This run uses the ASAP7 PDK with modified .lib files. The gates' delay, capacitance and power values were changed, so the results differ from those of the original ASAP7. The other PDK files (.lef, .gds, wire RC) are unchanged.

==> src/rtl/rv64_ctrl_pkg.sv <==
// rv64_ctrl_pkg: shared types, opcodes and helpers for the RV64I pipeline control blocks
package rv64_ctrl_pkg;
  typedef enum logic [1:0] {FWD_RF = 2'b00, FWD_WB = 2'b01, FWD_MEM = 2'b10} fwd_sel_e;
  typedef enum logic {MS_IDLE, MS_WAIT} mem_state_e;
  localparam logic [6:0] LOAD   = 7'd3;
  localparam logic [6:0] STORE  = 7'd35;
  localparam logic [6:0] BRANCH = 7'd99;
  localparam logic [6:0] JAL    = 7'd111;
  localparam logic [6:0] JALR   = 7'd103;
  // A later stage can supply src only if it writes a non-x0 register equal to src.
  function automatic logic fwd_hit(input logic wr, input logic [4:0] rd, input logic [4:0] src);
    return wr && rd != 5'd0 && rd == src;
  endfunction
endpackage

==> src/rtl/fwd_unit.sv <==
// fwd_unit: forwarding select for one EX operand
//   src_i                 register read by the operand in EX
//   mem_rd_i/mem_reg_wr_i destination and write flag of the MEM stage
//   wb_rd_i/wb_reg_wr_i   destination and write flag of the WB stage
//   fwd_o                 FWD_MEM, FWD_WB or FWD_RF (MEM is newer and wins)
module fwd_unit
  import rv64_ctrl_pkg::*;
(
  input  logic [4:0] src_i,
  input  logic [4:0] mem_rd_i,
  input  logic       mem_reg_wr_i,
  input  logic [4:0] wb_rd_i,
  input  logic       wb_reg_wr_i,
  output logic [1:0] fwd_o
);
  assign fwd_o = fwd_hit(mem_reg_wr_i, mem_rd_i, src_i) ? FWD_MEM :
                 fwd_hit(wb_reg_wr_i, wb_rd_i, src_i)   ? FWD_WB  : FWD_RF;
endmodule

==> src/rtl/pipe_hazard_ctrl.sv <==
// pipe_hazard_ctrl: stage enables, flushes, forwarding and dmem handshake for the 5-stage core
//   clk, rst (async, active high)
//   id_*    source registers of the instruction in ID
//   ex_*    destination/load/redirect info of the instruction in EX
//   mem_*   destination and access info of MEM; wb_* destination of WB
//   dmem_ready_i / dmem_req_o   data memory handshake
//   pc_en_o, *_en_o, *_flush_o, mem_wb_bubble_o   pipeline register control
//   fwd_a_o/fwd_b_o   operand forwarding selects for EX
//   stall_cycles_o, flush_count_o   saturating perf counters; mem_err_o sticky timeout
module pipe_hazard_ctrl
  import rv64_ctrl_pkg::*;
#(
  parameter int CNT_W       = 32,
  parameter int MEM_TIMEOUT = 255
) (
  input  logic             clk,
  input  logic             rst,
  input  logic [4:0]       id_rs1_i,
  input  logic [4:0]       id_rs2_i,
  input  logic             id_use_rs1_i,
  input  logic             id_use_rs2_i,
  input  logic [4:0]       ex_rd_i,
  input  logic             ex_reg_wr_i,
  input  logic             ex_dmem_rd_i,
  input  logic             ex_pc_src_i,
  input  logic             ex_jump_i,
  input  logic [4:0]       mem_rd_i,
  input  logic [4:0]       wb_rd_i,
  input  logic             mem_reg_wr_i,
  input  logic             wb_reg_wr_i,
  input  logic             mem_valid_i,
  input  logic             mem_dmem_rd_i,
  input  logic             mem_dmem_wr_i,
  input  logic             dmem_ready_i,
  output logic             dmem_req_o,
  output logic             pc_en_o,
  output logic             if_id_en_o,
  output logic             if_id_flush_o,
  output logic             id_ex_en_o,
  output logic             id_ex_flush_o,
  output logic             ex_mem_en_o,
  output logic             mem_wb_bubble_o,
  output logic [1:0]       fwd_a_o,
  output logic [1:0]       fwd_b_o,
  output logic [CNT_W-1:0] stall_cycles_o,
  output logic [CNT_W-1:0] flush_count_o,
  output logic             mem_err_o
);
  localparam int WC_W = $clog2(MEM_TIMEOUT + 1);
  mem_state_e       state_q, state_d;
  logic [WC_W-1:0]  wait_cnt_q, wait_cnt_d;
  logic [CNT_W-1:0] stall_q, stall_d, flush_q, flush_d;
  logic             err_q, err_d;
  logic [4:0]       ex_rs1_q, ex_rs1_d, ex_rs2_q, ex_rs2_d;
  logic             mem_acc, in_wait, timeout, mem_stall, redirect, load_use;
  logic             pc_en, id_ex_en, if_id_flush, id_ex_flush;
  logic [1:0]       fwd_a, fwd_b;
  always_comb begin
    mem_acc     = mem_valid_i & (mem_dmem_rd_i | mem_dmem_wr_i);
    in_wait     = state_q == MS_WAIT;
    // Timeout releases the stall in the same cycle; the access is dropped.
    timeout     = in_wait & ~dmem_ready_i & (wait_cnt_q == WC_W'(MEM_TIMEOUT - 1));
    mem_stall   = in_wait ? ~dmem_ready_i & ~timeout : mem_acc & ~dmem_ready_i;
    redirect    = ex_pc_src_i | ex_jump_i;
    load_use    = ex_dmem_rd_i & ex_reg_wr_i & (ex_rd_i != 5'd0) &
                  ((id_use_rs1_i & (id_rs1_i == ex_rd_i)) | (id_use_rs2_i & (id_rs2_i == ex_rd_i)));
    // Redirect squashes the ID instruction, so it overrides a load-use stall.
    pc_en       = ~mem_stall & (redirect | ~load_use);
    id_ex_en    = ~mem_stall;
    if_id_flush = ~mem_stall & redirect;
    id_ex_flush = ~mem_stall & (redirect | load_use);
    state_d     = (in_wait ? ~(dmem_ready_i | timeout) : mem_stall) ? MS_WAIT : MS_IDLE;
    wait_cnt_d  = (in_wait & mem_stall) ? wait_cnt_q + 1'b1 : '0;
    err_d       = err_q | timeout;
    stall_d     = (~pc_en & ~&stall_q) ? stall_q + 1'b1 : stall_q;
    flush_d     = (redirect & ~mem_stall & ~&flush_q) ? flush_q + 1'b1 : flush_q;
    ex_rs1_d    = id_ex_flush ? 5'd0 : id_ex_en ? id_rs1_i : ex_rs1_q;
    ex_rs2_d    = id_ex_flush ? 5'd0 : id_ex_en ? id_rs2_i : ex_rs2_q;
  end
  always_ff @(posedge clk or posedge rst) begin
    if (rst) begin
      state_q    <= MS_IDLE;
      wait_cnt_q <= '0;
      stall_q    <= '0;
      flush_q    <= '0;
      err_q      <= 1'b0;
      ex_rs1_q   <= '0;
      ex_rs2_q   <= '0;
    end else begin
      state_q    <= state_d;
      wait_cnt_q <= wait_cnt_d;
      stall_q    <= stall_d;
      flush_q    <= flush_d;
      err_q      <= err_d;
      ex_rs1_q   <= ex_rs1_d;
      ex_rs2_q   <= ex_rs2_d;
    end
  end
  fwd_unit u_fwd_a (
    .src_i        (ex_rs1_q),
    .mem_rd_i     (mem_rd_i),
    .mem_reg_wr_i (mem_reg_wr_i),
    .wb_rd_i      (wb_rd_i),
    .wb_reg_wr_i  (wb_reg_wr_i),
    .fwd_o        (fwd_a)
  );
  fwd_unit u_fwd_b (
    .src_i        (ex_rs2_q),
    .mem_rd_i     (mem_rd_i),
    .mem_reg_wr_i (mem_reg_wr_i),
    .wb_rd_i      (wb_rd_i),
    .wb_reg_wr_i  (wb_reg_wr_i),
    .fwd_o        (fwd_b)
  );
  // Reset forces a safe control vector immediately, independent of the clock.
  always_comb begin
    dmem_req_o      = ~rst & (in_wait | mem_acc);
    pc_en_o         = ~rst & pc_en;
    if_id_en_o      = ~rst & pc_en;
    id_ex_en_o      = ~rst & id_ex_en;
    ex_mem_en_o     = ~rst & id_ex_en;
    if_id_flush_o   = rst | if_id_flush;
    id_ex_flush_o   = rst | id_ex_flush;
    mem_wb_bubble_o = rst | mem_stall;
    fwd_a_o         = rst ? FWD_RF : fwd_a;
    fwd_b_o         = rst ? FWD_RF : fwd_b;
  end
  assign stall_cycles_o = stall_q;
  assign flush_count_o  = flush_q;
  assign mem_err_o      = err_q;
endmodule

==> config.mk <==
export PLATFORM = asap7
export DESIGN_NAME = pipe_hazard_ctrl
export DESIGN_NICKNAME = d
export VERILOG_FILES = /design/src/rtl/rv64_ctrl_pkg.sv /design/src/rtl/fwd_unit.sv /design/src/rtl/pipe_hazard_ctrl.sv
export SDC_FILE = /design/constraint.sdc
export NUM_CORES = 1
export LEC_CHECK = 0
export BC_NLDM_LIB_FILES = /design/modified/asap7sc7p5t_AO_RVT_FF_nldm_211120.lib /design/modified/asap7sc7p5t_INVBUF_RVT_FF_nldm_220122.lib /design/modified/asap7sc7p5t_OA_RVT_FF_nldm_211120.lib /design/modified/asap7sc7p5t_SIMPLE_RVT_FF_nldm_211120.lib /design/modified/asap7sc7p5t_SEQ_RVT_FF_nldm_220123.lib
export BUFFER_PORTS_ARGS = -buffer_cell BUFx2_ASAP7_75t_R
export CAP_MARGIN = 40
export CORE_MARGIN = 1.2
export CORE_UTILIZATION = 47
export CORNER = BC
export CTS_BUF_LIST = BUFx16f_ASAP7_75t_R
export DETAILED_ROUTE_END_ITERATION = 6
export PLACE_DENSITY = 0.71
export REMOVE_ABC_BUFFERS = 1
export SLEW_MARGIN = 30
export SYNTH_ARGS = -nofsm -noshare
export SYNTH_HDL_FRONTEND = slang
export SYNTH_SLANG_ARGS = --single-unit
==> constraint.sdc <==
# times in ps, capacitances in fF
create_clock -name clk -period 1080 [get_ports clk]
set_clock_uncertainty 10 [all_clocks]
set_input_delay 108 -clock clk [delete_from_list [all_inputs] [get_ports clk]]
set_output_delay 108 -clock clk [all_outputs]
set_load 2 [all_outputs]
==> asap7_excerpts/config.mk <==
# Some lines of asap7/config.mk
# A value set with ?= is a default, which the design's own settings replace.
export DONT_USE_CELLS          = *x1p*_ASAP7* *xp*_ASAP7*
export DONT_USE_CELLS          += SDF* ICG*
export MIN_ROUTING_LAYER       ?= M2
export MIN_CLK_ROUTING_LAYER   ?= M4
export MAX_ROUTING_LAYER       ?= M7
==> asap7_excerpts/tech.lef <==
# Some lines of asap7/lef/asap7_tech_1x_201209.lef
LAYER M1
  TYPE ROUTING ;
  DIRECTION VERTICAL ;
  PITCH 0.036 ;
  WIDTH 0.018 ;
END M1
LAYER M2
  TYPE ROUTING ;
  DIRECTION HORIZONTAL ;
  WIDTH 0.018 ;
  PITCH 0.045 0.036 ;
END M2
LAYER M3
  TYPE ROUTING ;
  DIRECTION VERTICAL ;
  PITCH 0.036 ;
  WIDTH 0.018 ;
END M3
LAYER M4
  TYPE ROUTING ;
  DIRECTION HORIZONTAL ;
  PITCH 0.048 ;
  WIDTH 0.024 ;
END M4
LAYER M5
  TYPE ROUTING ;
  DIRECTION VERTICAL ;
  PITCH 0.048 ;
  WIDTH 0.024 ;
END M5
LAYER M6
  TYPE ROUTING ;
  DIRECTION HORIZONTAL ;
  PITCH 0.064 ;
  WIDTH 0.032 ;
END M6
LAYER M7
  TYPE ROUTING ;
  DIRECTION VERTICAL ;
  PITCH 0.064 ;
  WIDTH 0.032 ;
  TYPE ROUTING ;
  DIRECTION VERTICAL ;
END M7
# Some lines of asap7/lef/asap7sc7p5t_28_R_1x_220121a.lef
SITE asap7sc7p5t
  CLASS CORE ;
  SIZE 0.054 BY 0.270 ;
END asap7sc7p5t
==> asap7_excerpts/setRC.tcl <==
# Some lines of asap7/setRC.tcl
# Resistance in kohm and capacitance in fF, per um of wire. Final timing uses extracted values instead.
set_layer_rc -layer M2 -resistance 4.62311E-02 -capacitance 1.84542E-01
set_layer_rc -layer M3 -resistance 3.63251E-02 -capacitance 1.53955E-01
set_layer_rc -layer M4 -resistance 2.03083E-02 -capacitance 1.89434E-01
set_layer_rc -layer M5 -resistance 1.93005E-02 -capacitance 1.71593E-01
set_layer_rc -layer M6 -resistance 1.18619E-02 -capacitance 1.76146E-01
set_layer_rc -layer M7 -resistance 1.25311E-02 -capacitance 1.47030E-01
set_wire_rc -signal -resistance 3.23151E-02 -capacitance 1.73323E-01
set_wire_rc -clock -resistance 5.13971E-02 -capacitance 1.44549E-01
==> asap7_excerpts/modified/cells.lib <==
/* modified .lib (not the original values) */
/* An excerpt, not the whole library; the values are the modified ones that the flow read. Cells:
   for some kinds of gate, the type with the most total area after synthesis (run 1). Some cells of
   the worst setup path after synthesis (run 1) are included. Delay tables are given for some arcs
   of that path, cut to the rows and columns near its slews and loads. Further tables are examples,
   with their first few index points only. Units and nominal conditions, the same in each file, are
   given once. Other cells, attributes and tables are omitted. */
/* /design/modified/asap7sc7p5t_AO_RVT_FF_nldm_211120.lib (modified) */
library (asap7sc7p5t_AO_RVT_FF_nldm_211120) {
  delay_model : table_lookup;
  capacitive_load_unit (1,ff);
  leakage_power_unit : "1pW";
  time_unit : "1ps";
  voltage_unit : "1V";
  nom_voltage : 0.77;
  lu_table_template (delay_template_7x7_x1) {
    variable_1 : input_net_transition;
    variable_2 : total_output_net_capacitance;
  }
  cell (AO21x1_ASAP7_75t_R) {
    area : 0.08748;
    leakage_power () {
      value : 74.6337;
    }
    pin (Y) {
      direction : output;
      function : "(A1 * A2) + (B)";
      timing () {
        related_pin : "A1";
        timing_sense : positive_unate;
        timing_type : combinational;
        cell_rise (delay_template_7x7_x1) {
          index_1 ("5, 10");
          index_2 ("0.72, 1.44");
          values ( \
            "13.1669, 15.5959", \
            "14.1044, 16.5374" \
          );
        }
      }
    }
    pin (A1) {
      direction : input;
      capacitance : 0.75641;
    }
    pin (A2) {
      direction : input;
      capacitance : 0.773691;
    }
    pin (B) {
      direction : input;
      capacitance : 0.774045;
    }
  }
}
/* /design/modified/asap7sc7p5t_INVBUF_RVT_FF_nldm_220122.lib (modified) */
library (asap7sc7p5t_INVBUF_RVT_FF_nldm_211120) {
  lu_table_template (delay_template_7x7_x1) {
    variable_1 : input_net_transition;
    variable_2 : total_output_net_capacitance;
  }
  power_lut_template (power_template_7x7_x1) {
    variable_1 : input_transition_time;
    variable_2 : total_output_net_capacitance;
  }
  cell (BUFx2_ASAP7_75t_R) {
    area : 0.0729;
    leakage_power () {
      value : 72.1922;
    }
    pin (Y) {
      direction : output;
      function : "A";
      timing () {
        related_pin : "A";
        timing_sense : positive_unate;
        timing_type : combinational;
        cell_rise (delay_template_7x7_x1) {
          index_1 ("5, 10");
          index_2 ("1.44, 2.88, 5.76");
          values ( \
            "14.1163, 16.6604, 21.1716", \
            "15.8125, 18.3501, 22.8641" \
          );
        }
      }
    }
    pin (A) {
      direction : input;
      capacitance : 0.600124;
    }
  }
  cell (INVx1_ASAP7_75t_R) {
    area : 0.04374;
    leakage_power () {
      value : 39.7918;
    }
    pin (Y) {
      direction : output;
      function : "!A";
      timing () {
        related_pin : "A";
        timing_sense : negative_unate;
        timing_type : combinational;
        cell_rise (delay_template_7x7_x1) {
          index_1 ("5, 10");
          index_2 ("23.04, 46.08");
          values ( \
            "69.5527, 135.222", \
            "71.2655, 137.032" \
          );
        }
      }
      internal_power () {
        related_pin : "A";
        rise_power (power_template_7x7_x1) {
          index_1 ("5, 10, 20");
          index_2 ("0.72, 1.44, 2.88");
          values ( \
            "0.121769, 0.125411, 0.128399", \
            "0.117243, 0.119434, 0.121653", \
            "0.118824, 0.11968, 0.120395" \
          );
        }
      }
    }
    pin (A) {
      direction : input;
      capacitance : 0.847808;
    }
  }
}
/* /design/modified/asap7sc7p5t_OA_RVT_FF_nldm_211120.lib (modified) */
library (asap7sc7p5t_OA_RVT_FF_nldm_211120) {
  lu_table_template (delay_template_7x7_x1) {
    variable_1 : input_net_transition;
    variable_2 : total_output_net_capacitance;
  }
  cell (OAI21x1_ASAP7_75t_R) {
    area : 0.11664;
    leakage_power () {
      value : 95.2376;
    }
    pin (Y) {
      direction : output;
      function : "(!A1 * !A2) + (!B)";
      timing () {
        related_pin : "A1";
        timing_sense : negative_unate;
        timing_type : combinational;
        cell_rise (delay_template_7x7_x1) {
          index_1 ("5, 10");
          index_2 ("0.72, 1.44, 2.88");
          values ( \
            "9.60637, 12.0205, 16.6912", \
            "11.5032, 13.8794, 18.5645" \
          );
        }
      }
    }
    pin (A1) {
      direction : input;
      capacitance : 1.30117;
    }
    pin (A2) {
      direction : input;
      capacitance : 1.13287;
    }
    pin (B) {
      direction : input;
      capacitance : 1.44783;
    }
  }
}
/* /design/modified/asap7sc7p5t_SIMPLE_RVT_FF_nldm_211120.lib (modified) */
library (asap7sc7p5t_SIMPLE_RVT_FF_nldm_250407) {
  lu_table_template (delay_template_7x7) {
    variable_1 : input_net_transition;
    variable_2 : total_output_net_capacitance;
  }
  power_lut_template (power_template_7x7) {
    variable_1 : input_transition_time;
    variable_2 : total_output_net_capacitance;
  }
  cell (AND3x1_ASAP7_75t_R) {
    area : 0.08748;
    pin (Y) {
      direction : output;
      function : "(A * B * C)";
      timing () {
        related_pin : "A";
        timing_sense : positive_unate;
        timing_type : combinational;
        cell_rise (delay_template_7x7) {
          index_1 ("160, 320");
          index_2 ("1.44, 2.88");
          values ( \
            "67.4569, 75.7156", \
            "85.0689, 93.9054" \
          );
        }
      }
    }
    pin (A) {
      direction : input;
      capacitance : 0.816653;
    }
    pin (B) {
      direction : input;
      capacitance : 0.765559;
    }
    pin (C) {
      direction : input;
      capacitance : 0.806771;
    }
  }
  cell (AND4x1_ASAP7_75t_R) {
    area : 0.10206;
    cell_leakage_power : 84.5801;
    leakage_power () {
      value : 84.5801;
    }
    pin (Y) {
      direction : output;
      function : "(A * B * C * D)";
      timing () {
        related_pin : "A";
        timing_sense : positive_unate;
        timing_type : combinational;
        cell_rise (delay_template_7x7) {
          index_1 ("40, 80, 160");
          index_2 ("0.72, 1.44");
          values ( \
            "47.5553, 52.7912", \
            "57.4919, 62.6459", \
            "71.7411, 77.1563" \
          );
        }
      }
      timing () {
        related_pin : "D";
        timing_sense : positive_unate;
        timing_type : combinational;
        cell_rise (delay_template_7x7) {
          index_1 ("20, 40");
          index_2 ("0.72, 1.44, 2.88");
          values ( \
            "41.4881, 46.6504, 55.3003", \
            "44.0587, 49.3489, 58.1412" \
          );
        }
      }
    }
    pin (A) {
      direction : input;
      capacitance : 0.821987;
    }
    pin (B) {
      direction : input;
      capacitance : 0.767324;
    }
    pin (C) {
      direction : input;
      capacitance : 0.765139;
    }
    pin (D) {
      direction : input;
      capacitance : 0.78757;
    }
  }
  cell (NAND2x1_ASAP7_75t_R) {
    area : 0.08748;
    cell_leakage_power : 113.185;
    leakage_power () {
      value : 113.185;
    }
    pin (Y) {
      direction : output;
      function : "(!A) + (!B)";
      timing () {
        related_pin : "A";
        timing_sense : negative_unate;
        timing_type : combinational;
        cell_rise (delay_template_7x7) {
          index_1 ("5, 10");
          index_2 ("0.72, 1.44");
          values ( \
            "13.6487, 17.1727", \
            "16.5334, 20.0784" \
          );
        }
      }
    }
    pin (A) {
      direction : input;
      capacitance : 1.51057;
    }
    pin (B) {
      direction : input;
      capacitance : 1.51277;
    }
  }
  cell (NOR2x1_ASAP7_75t_R) {
    area : 0.08748;
    cell_leakage_power : 72.9379;
    leakage_power () {
      value : 72.9379;
    }
    pin (Y) {
      direction : output;
      function : "(!A * !B)";
      timing () {
        related_pin : "A";
        timing_sense : negative_unate;
        timing_type : combinational;
        cell_rise (delay_template_7x7) {
          index_1 ("5, 10");
          index_2 ("0.72, 1.44");
          values ( \
            "11.395, 14.5675", \
            "13.4417, 16.7155" \
          );
        }
      }
    }
    pin (A) {
      direction : input;
      capacitance : 1.01318;
    }
    pin (B) {
      direction : input;
      capacitance : 1.0269;
    }
  }
  cell (OR4x1_ASAP7_75t_R) {
    area : 0.10206;
    cell_leakage_power : 81.9481;
    leakage_power () {
      value : 81.9481;
    }
    pin (Y) {
      direction : output;
      function : "(A) + (B) + (C) + (D)";
      timing () {
        related_pin : "A";
        timing_sense : positive_unate;
        timing_type : combinational;
        cell_rise (delay_template_7x7) {
          index_1 ("5, 10");
          index_2 ("0.72, 1.44, 2.88");
          values ( \
            "15.5064, 18.7081, 24.7125", \
            "17.722, 20.9275, 26.9495" \
          );
        }
      }
    }
    pin (A) {
      direction : input;
      capacitance : 0.637222;
    }
    pin (B) {
      direction : input;
      capacitance : 0.595236;
    }
    pin (C) {
      direction : input;
      capacitance : 0.593964;
    }
    pin (D) {
      direction : input;
      capacitance : 0.61153;
    }
  }
  cell (TIEHIx1_ASAP7_75t_R) {
    area : 0.04374;
    cell_leakage_power : 1.29727;
    leakage_power () {
      value : 1.29727;
    }
    pin (H) {
      direction : output;
      function : "1";
    }
  }
  cell (XNOR2x2_ASAP7_75t_R) {
    area : 0.16038;
    cell_leakage_power : 182.151;
    leakage_power () {
      value : 182.151;
    }
    pin (Y) {
      direction : output;
      function : "(A * B) + (!A * !B)";
      timing () {
        related_pin : "A";
        timing_sense : non_unate;
        timing_type : combinational;
        cell_rise (delay_template_7x7) {
          index_1 ("5, 10");
          index_2 ("1.44, 2.88");
          values ( \
            "29.2368, 32.4338", \
            "30.8659, 34.0705" \
          );
        }
      }
      internal_power () {
        related_pin : "B";
        rise_power (power_template_7x7) {
          index_1 ("5, 10, 20");
          index_2 ("1.44, 2.88, 5.76");
          values ( \
            "0.717506, 0.728829, 0.738438", \
            "0.710651, 0.721297, 0.731494", \
            "0.706496, 0.717354, 0.727647" \
          );
        }
      }
    }
    pin (A) {
      direction : input;
      capacitance : 1.40691;
    }
    pin (B) {
      direction : input;
      capacitance : 1.31864;
    }
  }
}
/* /design/modified/asap7sc7p5t_SEQ_RVT_FF_nldm_220123.lib (modified) */
library (asap7sc7p5t_SEQ_RVT_FF_nldm_220123) {
  lu_table_template (delay_template_7x7) {
    variable_1 : input_net_transition;
    variable_2 : total_output_net_capacitance;
  }
  power_lut_template (passive_power_template_7x1) {
    variable_1 : input_transition_time;
  }
  cell (DFFASRHQNx1_ASAP7_75t_R) {
    area : 0.37908;
    leakage_power () {
      value : 152.537;
    }
    pin (QN) {
      direction : output;
      function : "IQN";
      timing () {
        related_pin : "CLK";
        timing_sense : non_unate;
        timing_type : rising_edge;
        cell_rise (delay_template_7x7) {
          index_1 ("5, 10, 20");
          index_2 ("0.72, 1.44, 2.88");
          values ( \
            "43.2244, 47.3567, 54.1773", \
            "44.997, 49.1412, 55.9651", \
            "48.1652, 52.3098, 59.1331" \
          );
        }
      }
    }
    pin (CLK) {
      direction : input;
      capacitance : 0.709444;
      internal_power () {
        when : "(!D * !RESETN * !SETN * !QN)";
        rise_power (passive_power_template_7x1) {
          index_1 ("5, 10");
          values ( \
            "0.170595, 0.168127" \
          );
        }
      }
    }
    pin (D) {
      direction : input;
      capacitance : 0.879035;
    }
    pin (RESETN) {
      direction : input;
      capacitance : 1.1321;
    }
    pin (SETN) {
      direction : input;
      capacitance : 1.64189;
    }
    ff (IQN,IQNN) {
      clear : "!SETN";
      clocked_on : "CLK";
      next_state : "!D";
      preset : "!RESETN";
    }
  }
}
Results with the modified .lib:
## The excerpt's cells in the synthesized netlist (run 1)

Instances and area:

| cell | count | area (um2) |
|---|---|---|
| DFFASRHQNx1 | 84 | 31.843 |
| XNOR2x2 | 71 | 11.387 |
| INVx1 | 74 | 3.237 |
| OR4x1 | 24 | 2.449 |
| AND4x1 | 22 | 2.245 |
| AND3x1 | 25 | 2.187 |
| NOR2x1 | 25 | 2.187 |
| AO21x1 | 13 | 1.137 |
| OAI21x1 | 8 | 0.933 |
| BUFx2 | 11 | 0.802 |
| NAND2x1 | 9 | 0.787 |
| TIEHIx1 | 1 | 0.044 |
| types not in the excerpt (20) | 106 | 11.329 |
| all cells | 473 | 70.567 |

## Worst setup path after synthesis (run 1), arc by arc

Ideal clock, no wire load.

| start of the path | value |
|---|---|
| path type | input to output |
| input arrival | 108.0 ps |

Arcs:

| cell | timing arc | transitions | input transition (ps) | load (fF) | cell delay (ps) |
|---|---|---|---|---|---|
| INVx1 | A to Y | fall to rise | 0.0 | 98.13 | 281.5 |
| AND3x1 | A to Y | rise to rise | 633.4 | 1.64 | 121.0 |
| AND4x1 | A to Y | rise to rise | 42.8 | 0.79 | 48.7 |
| AND4x1 | D to Y | rise to rise | 20.4 | 2.00 | 50.1 |

| end of the path | value |
|---|---|
| arrival time | 609.3 ps |
| required time | 962.0 ps |
| slack | 352.7 ps |

Results with the modified .lib:
==> results of run 1 <==
[state kept, by name, indices dropped and copies added, names as in the netlist]
name and cells:
in_wait 1, ex_rs2_q 5, stall_cycles_o 32, ex_rs1_q 5
mem_err_o 1, flush_count_o 32, wait_cnt_q 8
[cell usage in the layout, fill, tap and decap left out, drive strengths merged, types with 2 or more instances in the layout]
cell / n
NOR2: 25
OR5: 14
INV: 79
OAI21: 8
DFFASRHQN: 84
XOR2: 12
AND3: 25
OR2: 8
AND2: 26
TIEHI: 84
OR3: 23
OA21: 3
NOR3: 2
AND4: 23
NAND2: 10
AO21: 13
AOI21: 5
BUF: 133
XNOR2: 72
OR4: 25
[per-layer routing]
| layer | vias up | global-route usage [%] | routed length [um] |
|---|---|---|---|
| M1 | 1868 | - | - |
| M7 | - | 0 | 0 |
| M2 | 2722 | 18.49 | 536 |
| M5 | 0 | 2.959 | 55 |
| M3 | 296 | 15.17 | 649 |
| M6 | 0 | 0 | 0 |
| M4 | 63 | 2.688 | 142 |
[synth_stat cells, types with 12 or more instances]
| cell | count |
|---|---|
| OR5x1 | 13 |
| AO21x1 | 13 |
| AND4x1 | 22 |
| OR3x1 | 23 |
| NOR2x1 | 25 |
| INVx1 | 74 |
| XOR2x2 | 12 |
| XNOR2x2 | 71 |
| AND2x2 | 25 |
| OR4x1 | 24 |
| AND3x1 | 25 |
| DFFASRHQNx1 | 84 |
[cells by family (layout without fill, tap and decap cells)]
family / count (synthesis) / in the layout / synth area share [%]
compound gates: 30 / 30 / 4.360
xor+xnor: 84 / 84 / 19.11
buf+inv: 91 / 212 / 6.508
flops: 84 / 84 / 45.12
other cells: 1 / 84 / 0.06198
simple gates: 183 / 183 / 24.83
[worst reg2reg max path, delay by kind of cell (launching register included)]
kind / cells / stage delay (ps)
AO/OA/AOI/OAI: 1 / 33
AND/OR/NAND/NOR: 4 / 255
XOR/XNOR: 1 / 36
flip-flops: 1 / 66
buffers and inverters: 2 / 47
[where the power goes]
group          internal [mW]  switching (mW)  leakage (nW)
Clock                 0.0723          0.0611          3.20
Combinational         0.0509          0.0728          40.9
Sequential            0.0683          0.0334          7.92
Total                  0.191           0.167          52.0
[layout make-up]
| class | count | area (sq um) |
|---|---|---|
| fillers | 760 | 55.99 |
| multi-input cells | 297 | 34.09 |
| flip-flops and latches | 84 | 31.84 |
| repair buffers | 122 | 9.696 |
| tie cells | 84 | 3.674 |
| clock buffers | 11 | 3.528 |
| inverters | 75 | 3.324 |
| well taps | 88 | 2.566 |
| clock inverters | 4 | 0.2770 |
[per-stage QoR]
step | cell area, sq um | util (%) | total power, mW | instances
floorplan | 72.90 | - | 0.1879 | 540
global placement | 83.97 | 57.91 | 0.2239 | 744
detailed placement | 84.90 | 58.56 | 0.2269 | 748
CTS | 88.70 | 61.18 | 0.3616 | 763
global route | 89.00 | 61.38 | 0.3725 | 765
finish | 89.00 | 61.38 | 0.3589 | 765
[worst max-delay path by stage]
stage	start	to	slack, ps	cells after the start
global route	dmem_ready_i	id_ex_flush_o	513	7
global placement	dmem_ready_i	stall_cycles_o[24]$_DFFE_PP0P_	491	8
detailed placement	dmem_ready_i	id_ex_flush_o	524	7
finish	dmem_ready_i	id_ex_flush_o	524	7
floorplan	rst	fwd_a_o[0]	353	4
CTS	dmem_ready_i	id_ex_flush_o	525	7
==> metrics.md, run 1 <==
| Metric | Value |
|---|---|
| Status | complete, no violations |
| DP Worst Slack | between 500 and 600 ps |
| Reg2reg path depth | 8 |
| Netlist Area Pre-Place | slightly above 70 sq um |
| Mapped Cells | between 400 and 500 |
| RR Endpoint | stall_cycles_o[9]$_DFFE_PP0P_ |
| Height of the die | ~15 um |
| Pre-antenna DRT Iters | 4 |
| Drc violations | 0 |
| Setup bufs post-CTS | 0 |
| Most frequent CP cell | BUFx2 |
| Critical path cell sequence | BUFx2 -> OR4x1 -> OR5x2 -> NAND2x2 -> AND3x1 -> OR2x2 -> BUFx2 |
| Worst endpoint data arrival time | roughly 440 ps |
| CTS Buffer Depth | 2 |
| PnR worst setup slack | 523.8 ps |
| Worst path buffer plus inverter count | 2 |
| Unrepaired setup endpoints after global routing | no |
| Fmax | about 1800 MHz |
| Vias after detailed routing | 4949 |
| Antenna diodes | 0 |
| Top-area cell type share of the netlist area | between 40% and 50% |
| HPWL after DPL | approximately 1.1 mm |
| Critical path class | input pin to output pin |
| Initial cell density of the core | about 49% |
| First-pass GRT wire length | roughly 2.2 mm |
| DR WL/cell | roughly 1.8 um |
| Num ports | 116 |
| Top_reg_cell synth | DFFASRHQNx1 |
| Clk slew on worst S/H paths | 12 ps |
| CTS H-tree depth | 3 |
| Layout Nets | between 700 and 800 |
| Vias per cell | approximately 6.5 |
| Yosys cell types | 32 |
| Aggregate global-route resource usage | about 8.0% |
| Synth top area cells | DFFASRHQNx1 45%, XNOR2x2 16%, INVx1 4.6% |
| Post-synthesis sequential area ratio | 45.12% |
| Drt total wl | around 1.4 mm |
| Share of layout cells above drive strength 1 | between 30% and 40% |
| Max Fanout on Critical Path | 23 |
| R2R Setup Slk | between 600 and 700 ps |
| Vias in the first global route | ~4700 |
| Worst hold path cell count | 1 |
| Startpoint Class | input pin |
| Post-Syn Area per Cell | around 0.15 sq um |
| Biggest area consumer among synthesized cells | DFFASRHQNx1 |
| Clock Sinks | between 80 and 90 |
| Max Slew Vio Count | 0 |
| Final TNS setup | 0 ps |
| Routed Antenna Nets | 0 |
| Worst-margin pin slew | between 150 and 200 ps |
| Final Cycle Share | 51.50% |
| Pleak | 51.99 nW |
| # rows | 44 |
| CTS buffer count | 9 |
| Cells resized by post-CTS repair | 0 |
| Hold_buf cts | 0 |
| Slowest stage delay, CP | between 80 and 90 ps |
| Slowest CP cell | NAND2x2 |
| Hold Crit Endpoint | stall_cycles_o[8]$_DFFE_PP0P_ |
| Required time of the critical path | just under 1000 ps |
| Crit path max-delay family | simple AND/OR/NAND/NOR gates |
| Min Hold Slack | 42.72 ps |
| Post-route minimum period | 556.2 ps |
| Die area | 214.7 sq um |
| Core area | ~140 sq um |
| Largest net degree at the start of global routing | 32 |
| Endpoint class of the critical path | output pin |
| Pwr Density | about 4000 mW/mm^2 |
| Root buf cell | BUFx16f |
| Post-synthesis register bit count | between 80 and 90 |
| Max Cap Violations | 0 |
| Synthesis warning total | 1 |
| # port buffers | roughly 120 |
| Final setup fails | 0 |
| Reg2Reg Launch Point | in_wait$_DFF_PP0_ |
| Initial DRC count | just over 100 |
| GPL Wtd Cong | about 0.56 |
| Async S/R FF share, synth | 100.0% |
| Worst rel slew slack | between 50 and 60% |
| Overflow after GRT | 0 |
| Area grow syn2layout | 26.12% |
| Min-Delay Path Class | flop to flop |
| Worst hold start | stall_cycles_o[8]$_DFFE_PP0P_ |
| VDD IR-drop max | between 1 and 1.5 mV |
| Die Wd | ~15 um |
| Worst skew pair latency | between 40 and 50 ps |
| CTS tree | done |
| Final Hold Viols | 0 |
(Power assumes the default switching activity.)
==> run 2, diff against run 1 <==
--- a/config.mk
+++ b/config.mk
@@ -13,7 +13,7 @@
 export CORNER = BC
 export CTS_BUF_LIST = BUFx16f_ASAP7_75t_R
 export DETAILED_ROUTE_END_ITERATION = 6
-export PLACE_DENSITY = 0.71
+export PLACE_DENSITY = 0.74
 export REMOVE_ABC_BUFFERS = 1
 export SLEW_MARGIN = 30
 export SYNTH_ARGS = -nofsm -noshare
==> constraint.sdc (replaced) <==
# times in ps, capacitances in fF
create_clock -name clk -period 510 [get_ports clk]
set_clock_uncertainty 10 [all_clocks]
set_input_delay 51 -clock clk [delete_from_list [all_inputs] [get_ports clk]]
set_output_delay 51 -clock clk [all_outputs]
set_load 2 [all_outputs]
Results with the modified .lib:
==> metrics.md, run 2 (same netlist as run 1, synthesis figures left out) <==
| Metric | Value |
|---|---|
| Slowest stage delay, CP | 78 ps (was 87 ps) |
| Status | complete, no violations (unchanged) |
| Height of the die | 14.65 um (unchanged) |
| Die Wd | 14.65 um (unchanged) |
| Worst-margin pin slew | 116.7 ps (was 150.1 ps) |
| Clk slew on worst S/H paths | 11 ps (was 12 ps) |
| Endpoint class of the critical path | output pin (unchanged) |
| # port buffers | 115 (unchanged) |
| Critical path class | flop to output pin (was input pin to output pin) |
| Drc violations | 0 (unchanged) |
| CTS H-tree depth | 3 (unchanged) |
| GPL Wtd Cong | 0.5812 (was 0.5643) |
| Inst Count DP | 748 (unchanged) |
| Num ports | 116 (unchanged) |
| Worst endpoint data arrival time | 395 ps (was 438 ps) |
| Drt total wl | 1.405 mm (was 1.384 mm) |
| Clock Sinks | 84 (unchanged) |
| Most frequent cells in the layout | 115 x BUFx2, 84 x DFFASRHQNx1, 84 x TIEHIx1, 74 x INVx1, 71 x XNOR2x2 (unchanged) |
| Final Hold Viols | 0 (unchanged) |
| Final setup fails | 0 (unchanged) |
| Pwr Density | 8464 mW/mm^2 (was 4033 mW/mm^2) |
| Most common cell after layout, fill and taps aside | BUFx2 (unchanged) |
| Worst rel slew slack | 63.55% (was 53.10%) |
| Post-route minimum period | ~460 ps |
| CTS Buffer Depth | 2 (unchanged) |
| Register area | 31.84 sq um (unchanged) |
| Aggregate global-route resource usage | 8.068% (was 7.986%) |
| Vias in the first global route | 4559 (was 4707) |
| Fin area | 88.47 sq um (was 89.00 sq um) |
| Max Cap Violations | 0 (unchanged) |
| Root buf cell | BUFx16f (unchanged) |
| Critical path cell sequence | OR4x1 -> OR5x2 -> NAND2x2 -> BUFx3 -> AND2x2 -> OA21x2 -> BUFx2 (was BUFx2 -> OR4x1 -> OR5x2 -> NAND2x2 -> AND3x1 -> OR2x2 -> BUFx2) |
| Area grow syn2layout | 25.37% (was 26.12%) |
| Reg2Reg Launch Point | in_wait$_DFF_PP0_ (unchanged) |
| Layout Nets | 711 (was 712) |
| CTS tree | done (unchanged) |
| Fmax | 2192 MHz |
| Cells resized by post-CTS repair | 0 (unchanged) |
| Unrepaired setup endpoints after global routing | no (unchanged) |
| R2R Setup Slk | 68 ps (was 617 ps) |
| Initial cell density of the core | 48.67% (unchanged) |
| Worst skew pair latency | 44 ps (about the same) |
| Routed Antenna Nets | 0 (unchanged) |
| Startpoint Class | flop (was input pin) |
| Post-DP Area | 84.55 sq um (was 84.90 sq um) |
| Pleak | 51.32 nW (was 51.99 nW) |
| Initial DRC count | 162 (was 101) |
| Vias after detailed routing | 4977 (was 4949) |
| Overflow after GRT | 0 (unchanged) |
| Area occupied by multi-input gates | 34.09 sq um (unchanged) |
| Vias per cell | 6.506 (was 6.469) |
| CTS buffer count | 9 (unchanged) |
| Reg2reg path depth | 6 (was 8) |
| First-pass GRT wire length | 2.246 mm (was 2.238 mm) |
| Hold_buf cts | 0 (unchanged) |
| # rows | 44 (unchanged) |
| Min-Delay Path Class | input pin to async pin (was flop to flop) |
| Antenna diodes | 0 (unchanged) |
| Layout Utilization | 61.02% (was 61.38%) |
| Slowest CP cell | OR5x2 (was NAND2x2) |
| Core area | 145.0 sq um (unchanged) |
| M3 WL | 654 um (was 649 um) |
| HPWL after DPL | 1.099 mm (was 1.086 mm) |
| Required time of the critical path | 449 ps (was 962 ps) |
| Die area | 214.7 sq um (unchanged) |
| RR Endpoint | flush_count_o[21]$_DFFE_PP0P_ (was stall_cycles_o[9]$_DFFE_PP0P_) |
| DR WL/cell | 1.837 um (was 1.809 um) |
| Max Fanout on Critical Path | 22 (was 23) |
| Fin cells | 765 (unchanged) |
| Largest net degree at the start of global routing | 42 (was 32) |
| Setup bufs post-CTS | 0 (unchanged) |
| Pre-antenna DRT Iters | 6 (was 4) |
| VDD IR-drop max | 3.051 mV (was 1.421 mV) |
| PnR worst setup slack | 53.70 ps (was 523.8 ps) |
| Max Slew Vio Count | 0 (unchanged) |
| Routed wl M4 | 156 um (was 142 um) |
| Final Cycle Share | roughly nine tenths |
| DP Worst Slack | 72.11 ps (was 524.5 ps) |
| Share of layout cells above drive strength 1 | 38.70% (unchanged) |
| Filler cells | 747 (was 760) |
| M2 wire length | 536 um (unchanged) |
==> run 2: changes by cell type in the layout (fill, tap and decap cells not counted) <==
cell     change
BUFx16f      -1
BUFx3        +3
BUFx6f       -4
INVx2        +2
==> run 2: per-layer routing <==
| layer | vias to the layer above | share of wire (%) | global-route usage, % |
|---|---|---|---|
| M7 | - | 0 | 0 |
| M6 | 0 | 0 | 0 |
| M5 | 0 | 4.1 | 3.211 |
| M4 | 62 | 11 | 2.633 |
| M3 | 321 | 47 | 14.96 |
| M2 | 2728 | 38 | 19.00 |
| M1 | 1866 | - | - |
==> run 2: how the worst max path moves through the flow <==
stage | slack (ps) | depth (start not counted) | to | from
after floorplan | -103 | 4 | fwd_a_o[0] | rst
after global placement | 75 | 7 | flush_count_o[21]$_DFFE_PP0P_ | dmem_ready_i
after detailed placement | 72 | 6 | flush_count_o[21]$_DFFE_PP0P_ | in_wait$_DFF_PP0_
after CTS | 53 | 7 | if_id_en_o | in_wait$_DFF_PP0_
after global routing | 40 | 7 | if_id_en_o | in_wait$_DFF_PP0_
final | 54 | 7 | if_id_en_o | in_wait$_DFF_PP0_
==> run 2: power by group <==
| part | internal, mW | switching [mW] | leakage [nW] |
|---|---|---|---|
| Combinational | 0.107 | 0.155 | 40.4 |
| Sequential | 0.145 | 0.0714 | 7.92 |
| Clock | 0.141 | 0.130 | 3.01 |
| Total | 0.392 | 0.356 | 51.3 |
==> run 2: final cells by class <==
cell class | instances | area share [%]
Tap cell | 88 | 2.900
Multi-Input combinational cell | 297 | 38.53
Timing Repair Buffer | 121 | 10.60
Tie cell | 84 | 4.153
Inverter | 75 | 3.757
Clock inverter | 6 | 0.4450
Sequential cell | 84 | 35.99
Clock buffer | 10 | 3.626
==> run 2: worst max-delay path, delay by kind of cell (launching register included) <==
| family | cells | cell delay [ps] |
|---|---|---|
| simple gates | 4 | 206 |
| flops | 1 | 65 |
| buf+inv | 2 | 56 |
| compound gates | 1 | 25 |
==> run 2: stage by stage <==
step / TNS, ps / power (mW) / hold slack (ps)
after floorplan: -390.7 / 0.3979 / 39.57
after global placement: 0 / 0.4747 / 41.87
after detailed placement: 0 / 0.4806 / 43.29
after CTS: 0 / 0.7526 / 35.74
after global routing: 0 / 0.7785 / 14.47
final: 0 / 0.7488 / 16.42
==> run 3, diff against run 2 <==
--- a/config.mk
+++ b/config.mk
@@ -13,7 +13,7 @@
 export CORNER = BC
 export CTS_BUF_LIST = BUFx16f_ASAP7_75t_R
 export DETAILED_ROUTE_END_ITERATION = 6
-export PLACE_DENSITY = 0.74
+export PLACE_DENSITY = 0.71
 export REMOVE_ABC_BUFFERS = 1
 export SLEW_MARGIN = 30
 export SYNTH_ARGS = -nofsm -noshare
==> constraint.sdc (replaced) <==
# times in ps, capacitances in fF
create_clock -name clk -period 488 [get_ports clk]
set_clock_uncertainty 10 [all_clocks]
set_input_delay 48.8 -clock clk [delete_from_list [all_inputs] [get_ports clk]]
set_output_delay 48.8 -clock clk [all_outputs]
set_load 2 [all_outputs]
Results with the modified .lib:
==> metrics.md, run 3 (same netlist as run 1, synthesis figures left out) <==
| Metric | Value |
|---|---|
| Hold_buf cts | 0 (unchanged) |
| Initial cell density of the core | 48.67% (unchanged) |
| DR WL/cell | 1.842 um (was 1.837 um) |
| Initial DRC count | 151 (was 162) |
| CTS H-tree depth | 3 (unchanged) |
| Final TNS setup | 0 ps (unchanged) |
| Worst rel slew slack | 56.45% (was 63.55%) |
| Area grow syn2layout | 25.19% (was 25.37%) |
| Worst endpoint data arrival time | 399 ps (was 395 ps) |
| Vias per cell | 6.494 (was 6.506) |
| Slowest CP cell | OR5x2 (unchanged) |
| CTS Buffer Depth | 2 (unchanged) |
| Clk slew on worst S/H paths | 13 ps (was 11 ps) |
| Status | complete, no violations (unchanged) |
| M2 wire length | 527 um (was 536 um) |
| PnR worst setup slack | 30.06 ps (was 53.70 ps) |
| GPL Wtd Cong | 0.5626 (was 0.5812) |
| Drt total wl | 1.409 mm (was 1.405 mm) |
| Root buf cell | BUFx16f (unchanged) |
| Cells resized by post-CTS repair | 0 (unchanged) |
| Worst skew pair latency | 46 ps (was 44 ps) |
| Final setup fails | 0 (unchanged) |
| Uppermost layer routed | M5 (unchanged) |
| # rows | 44 (unchanged) |
| Final Cycle Share | about 94% |
| Worst path buffer plus inverter count | 2 (unchanged) |
| HPWL after DPL | 1.090 mm (was 1.099 mm) |
| Worst-margin pin slew | 139.4 ps (was 116.7 ps) |
| Crit path max-delay family | simple AND/OR/NAND/NOR gates (unchanged) |
| Register area | 31.84 sq um (unchanged) |
| Drc violations | 0 (unchanged) |
| Routed wl M4 | 133 um (was 156 um) |
| Overflow after GRT | 0 (unchanged) |
| Post-route minimum period | 457.9 ps |
| Pleak | 51.14 nW (was 51.32 nW) |
| Critical path class | flop to output pin (unchanged) |
| Critical path cell sequence | OR4x1 -> OR5x2 -> NAND2x2 -> BUFx3 -> AND3x1 -> OR2x2 -> BUFx2 (was OR4x1 -> OR5x2 -> NAND2x2 -> BUFx3 -> AND2x2 -> OA21x2 -> BUFx2) |
| Max Cap Violations | 0 (unchanged) |
| VDD IR-drop max | 2.947 mV (was 3.051 mV) |
| Min-Delay Path Class | input pin to async pin (unchanged) |
| Clock Sinks | 84 (unchanged) |
| Unrepaired setup endpoints after global routing | no (unchanged) |
| Endpoint class of the critical path | output pin (unchanged) |
| Fmax | 2184 MHz |
| Num ports | 116 (unchanged) |
| Antenna diodes | 0 (unchanged) |
| Filler cells | 765 (was 747) |
| Setup bufs post-CTS | 0 (unchanged) |
| Die area | 214.7 sq um (unchanged) |
| Post-DP Area | 84.46 sq um (was 84.55 sq um) |
| Max Slew Vio Count | 0 (unchanged) |
| Aggregate global-route resource usage | 8.078% (was 8.068%) |
| Height of the die | 14.65 um (unchanged) |
| Pwr Density | 8899 mW/mm^2 (was 8464 mW/mm^2) |
| Fin area | 88.34 sq um (was 88.47 sq um) |
| CTS tree | done (unchanged) |
| Routed Antenna Nets | 0 (unchanged) |
| Pre-antenna DRT Iters | 4 (was 6) |
| Most frequent cells in the layout | 115 x BUFx2, 84 x DFFASRHQNx1, 84 x TIEHIx1, 75 x INVx1, 71 x XNOR2x2 (was 115 x BUFx2, 84 x DFFASRHQNx1, 84 x TIEHIx1, 74 x INVx1, 71 x XNOR2x2) |
| Vias after detailed routing | 4968 (was 4977) |
| Largest net degree at the start of global routing | 67 (was 42) |
| Min Hold Slack | 16.32 ps (was 16.42 ps) |
| M3 WL | 692 um (was 654 um) |
| Area occupied by multi-input gates | 34.09 sq um (unchanged) |
| Core area | 145.0 sq um (unchanged) |
| First-pass GRT wire length | 2.249 mm (was 2.246 mm) |
| # port buffers | 115 (unchanged) |
| Required time of the critical path | 429 ps (was 449 ps) |
| Slowest stage delay, CP | 78 ps (about the same) |
| DP Worst Slack | 47.15 ps (was 72.11 ps) |
| Die Wd | 14.65 um (unchanged) |
| Final Hold Viols | 0 (unchanged) |
| Vias in the first global route | 4748 (was 4559) |
| Layout Nets | 711 (unchanged) |
| CTS buffer count | 9 (unchanged) |
| Max Fanout on Critical Path | 22 (unchanged) |
| Share of layout cells above drive strength 1 | 38.55% (was 38.70%) |
| Most common cell after layout, fill and taps aside | BUFx2 (unchanged) |
| Startpoint Class | flop (unchanged) |
| Total Power | 0.7862 mW (was 0.7488 mW) |
-- run 3: cell types whose count changed in the layout (fill, tap and decap cells not counted) --
cell,before,now
BUFx16f,12,10
BUFx3,4,5
BUFx6f,0,1
CKINVDCx5p33,0,1
INVx1,74,75
INVx2,3,1
INVx3,3,1
INVx4,1,3
-- run 3: power by group --
| part | leakage (nW) | internal, mW | switching [mW] |
|---|---|---|---|
| Clock | 3.10 | 0.148 | 0.141 |
| Sequential | 7.92 | 0.151 | 0.0742 |
| Combinational | 40.1 | 0.111 | 0.160 |
-- run 3: metrics by stage --
stage | cells | util (%)
2_1_floorplan | 540 | -
4_1_cts | 765 | 60.93
3_3_place_gp | 749 | 58.26
6_report | 765 | 60.93
5_1_grt | 765 | 60.93
3_5_place_dp | 749 | 58.26
-- run 3: final timing paths --
check,from,end,slack [ps],depth (start not counted)
setup / recovery,in_wait$_DFF_PP0_,id_ex_flush_o,30,7
max in group asynchronous,rst,ex_rs1_q[4]$_DFFE_PP0P_,338,3
setup reg to reg,in_wait$_DFF_PP0_,flush_count_o[21]$_DFFE_PP0P_,45,6
min in group clk,dmem_ready_i,in_wait$_DFF_PP0_,35,4
hold / removal,rst,wait_cnt_q[4]$_DFF_PP0_,16,2
hold reg to reg,stall_cycles_o[8]$_DFFE_PP0P_,stall_cycles_o[8]$_DFFE_PP0P_,42,1
-- run 3: layout make-up --
class / instances / area share (%)
well taps: 88 / 2.905
inverters: 75 / 3.763
repair buffers: 121 / 10.15
multi-input cells: 297 / 38.59
clock inverters: 6 / 0.7592
tie cells: 84 / 4.159
clock buffers: 10 / 3.631
flip-flops and latches: 84 / 36.05
-- run 3: per-layer routing --
layer  track usage, %  vias to the layer above
M7                  0                        -
M6                  0                        0
M5              2.940                        0
M4              2.633                       64
M3              16.07                      267
M2              17.94                     2770
M1                  -                     1867
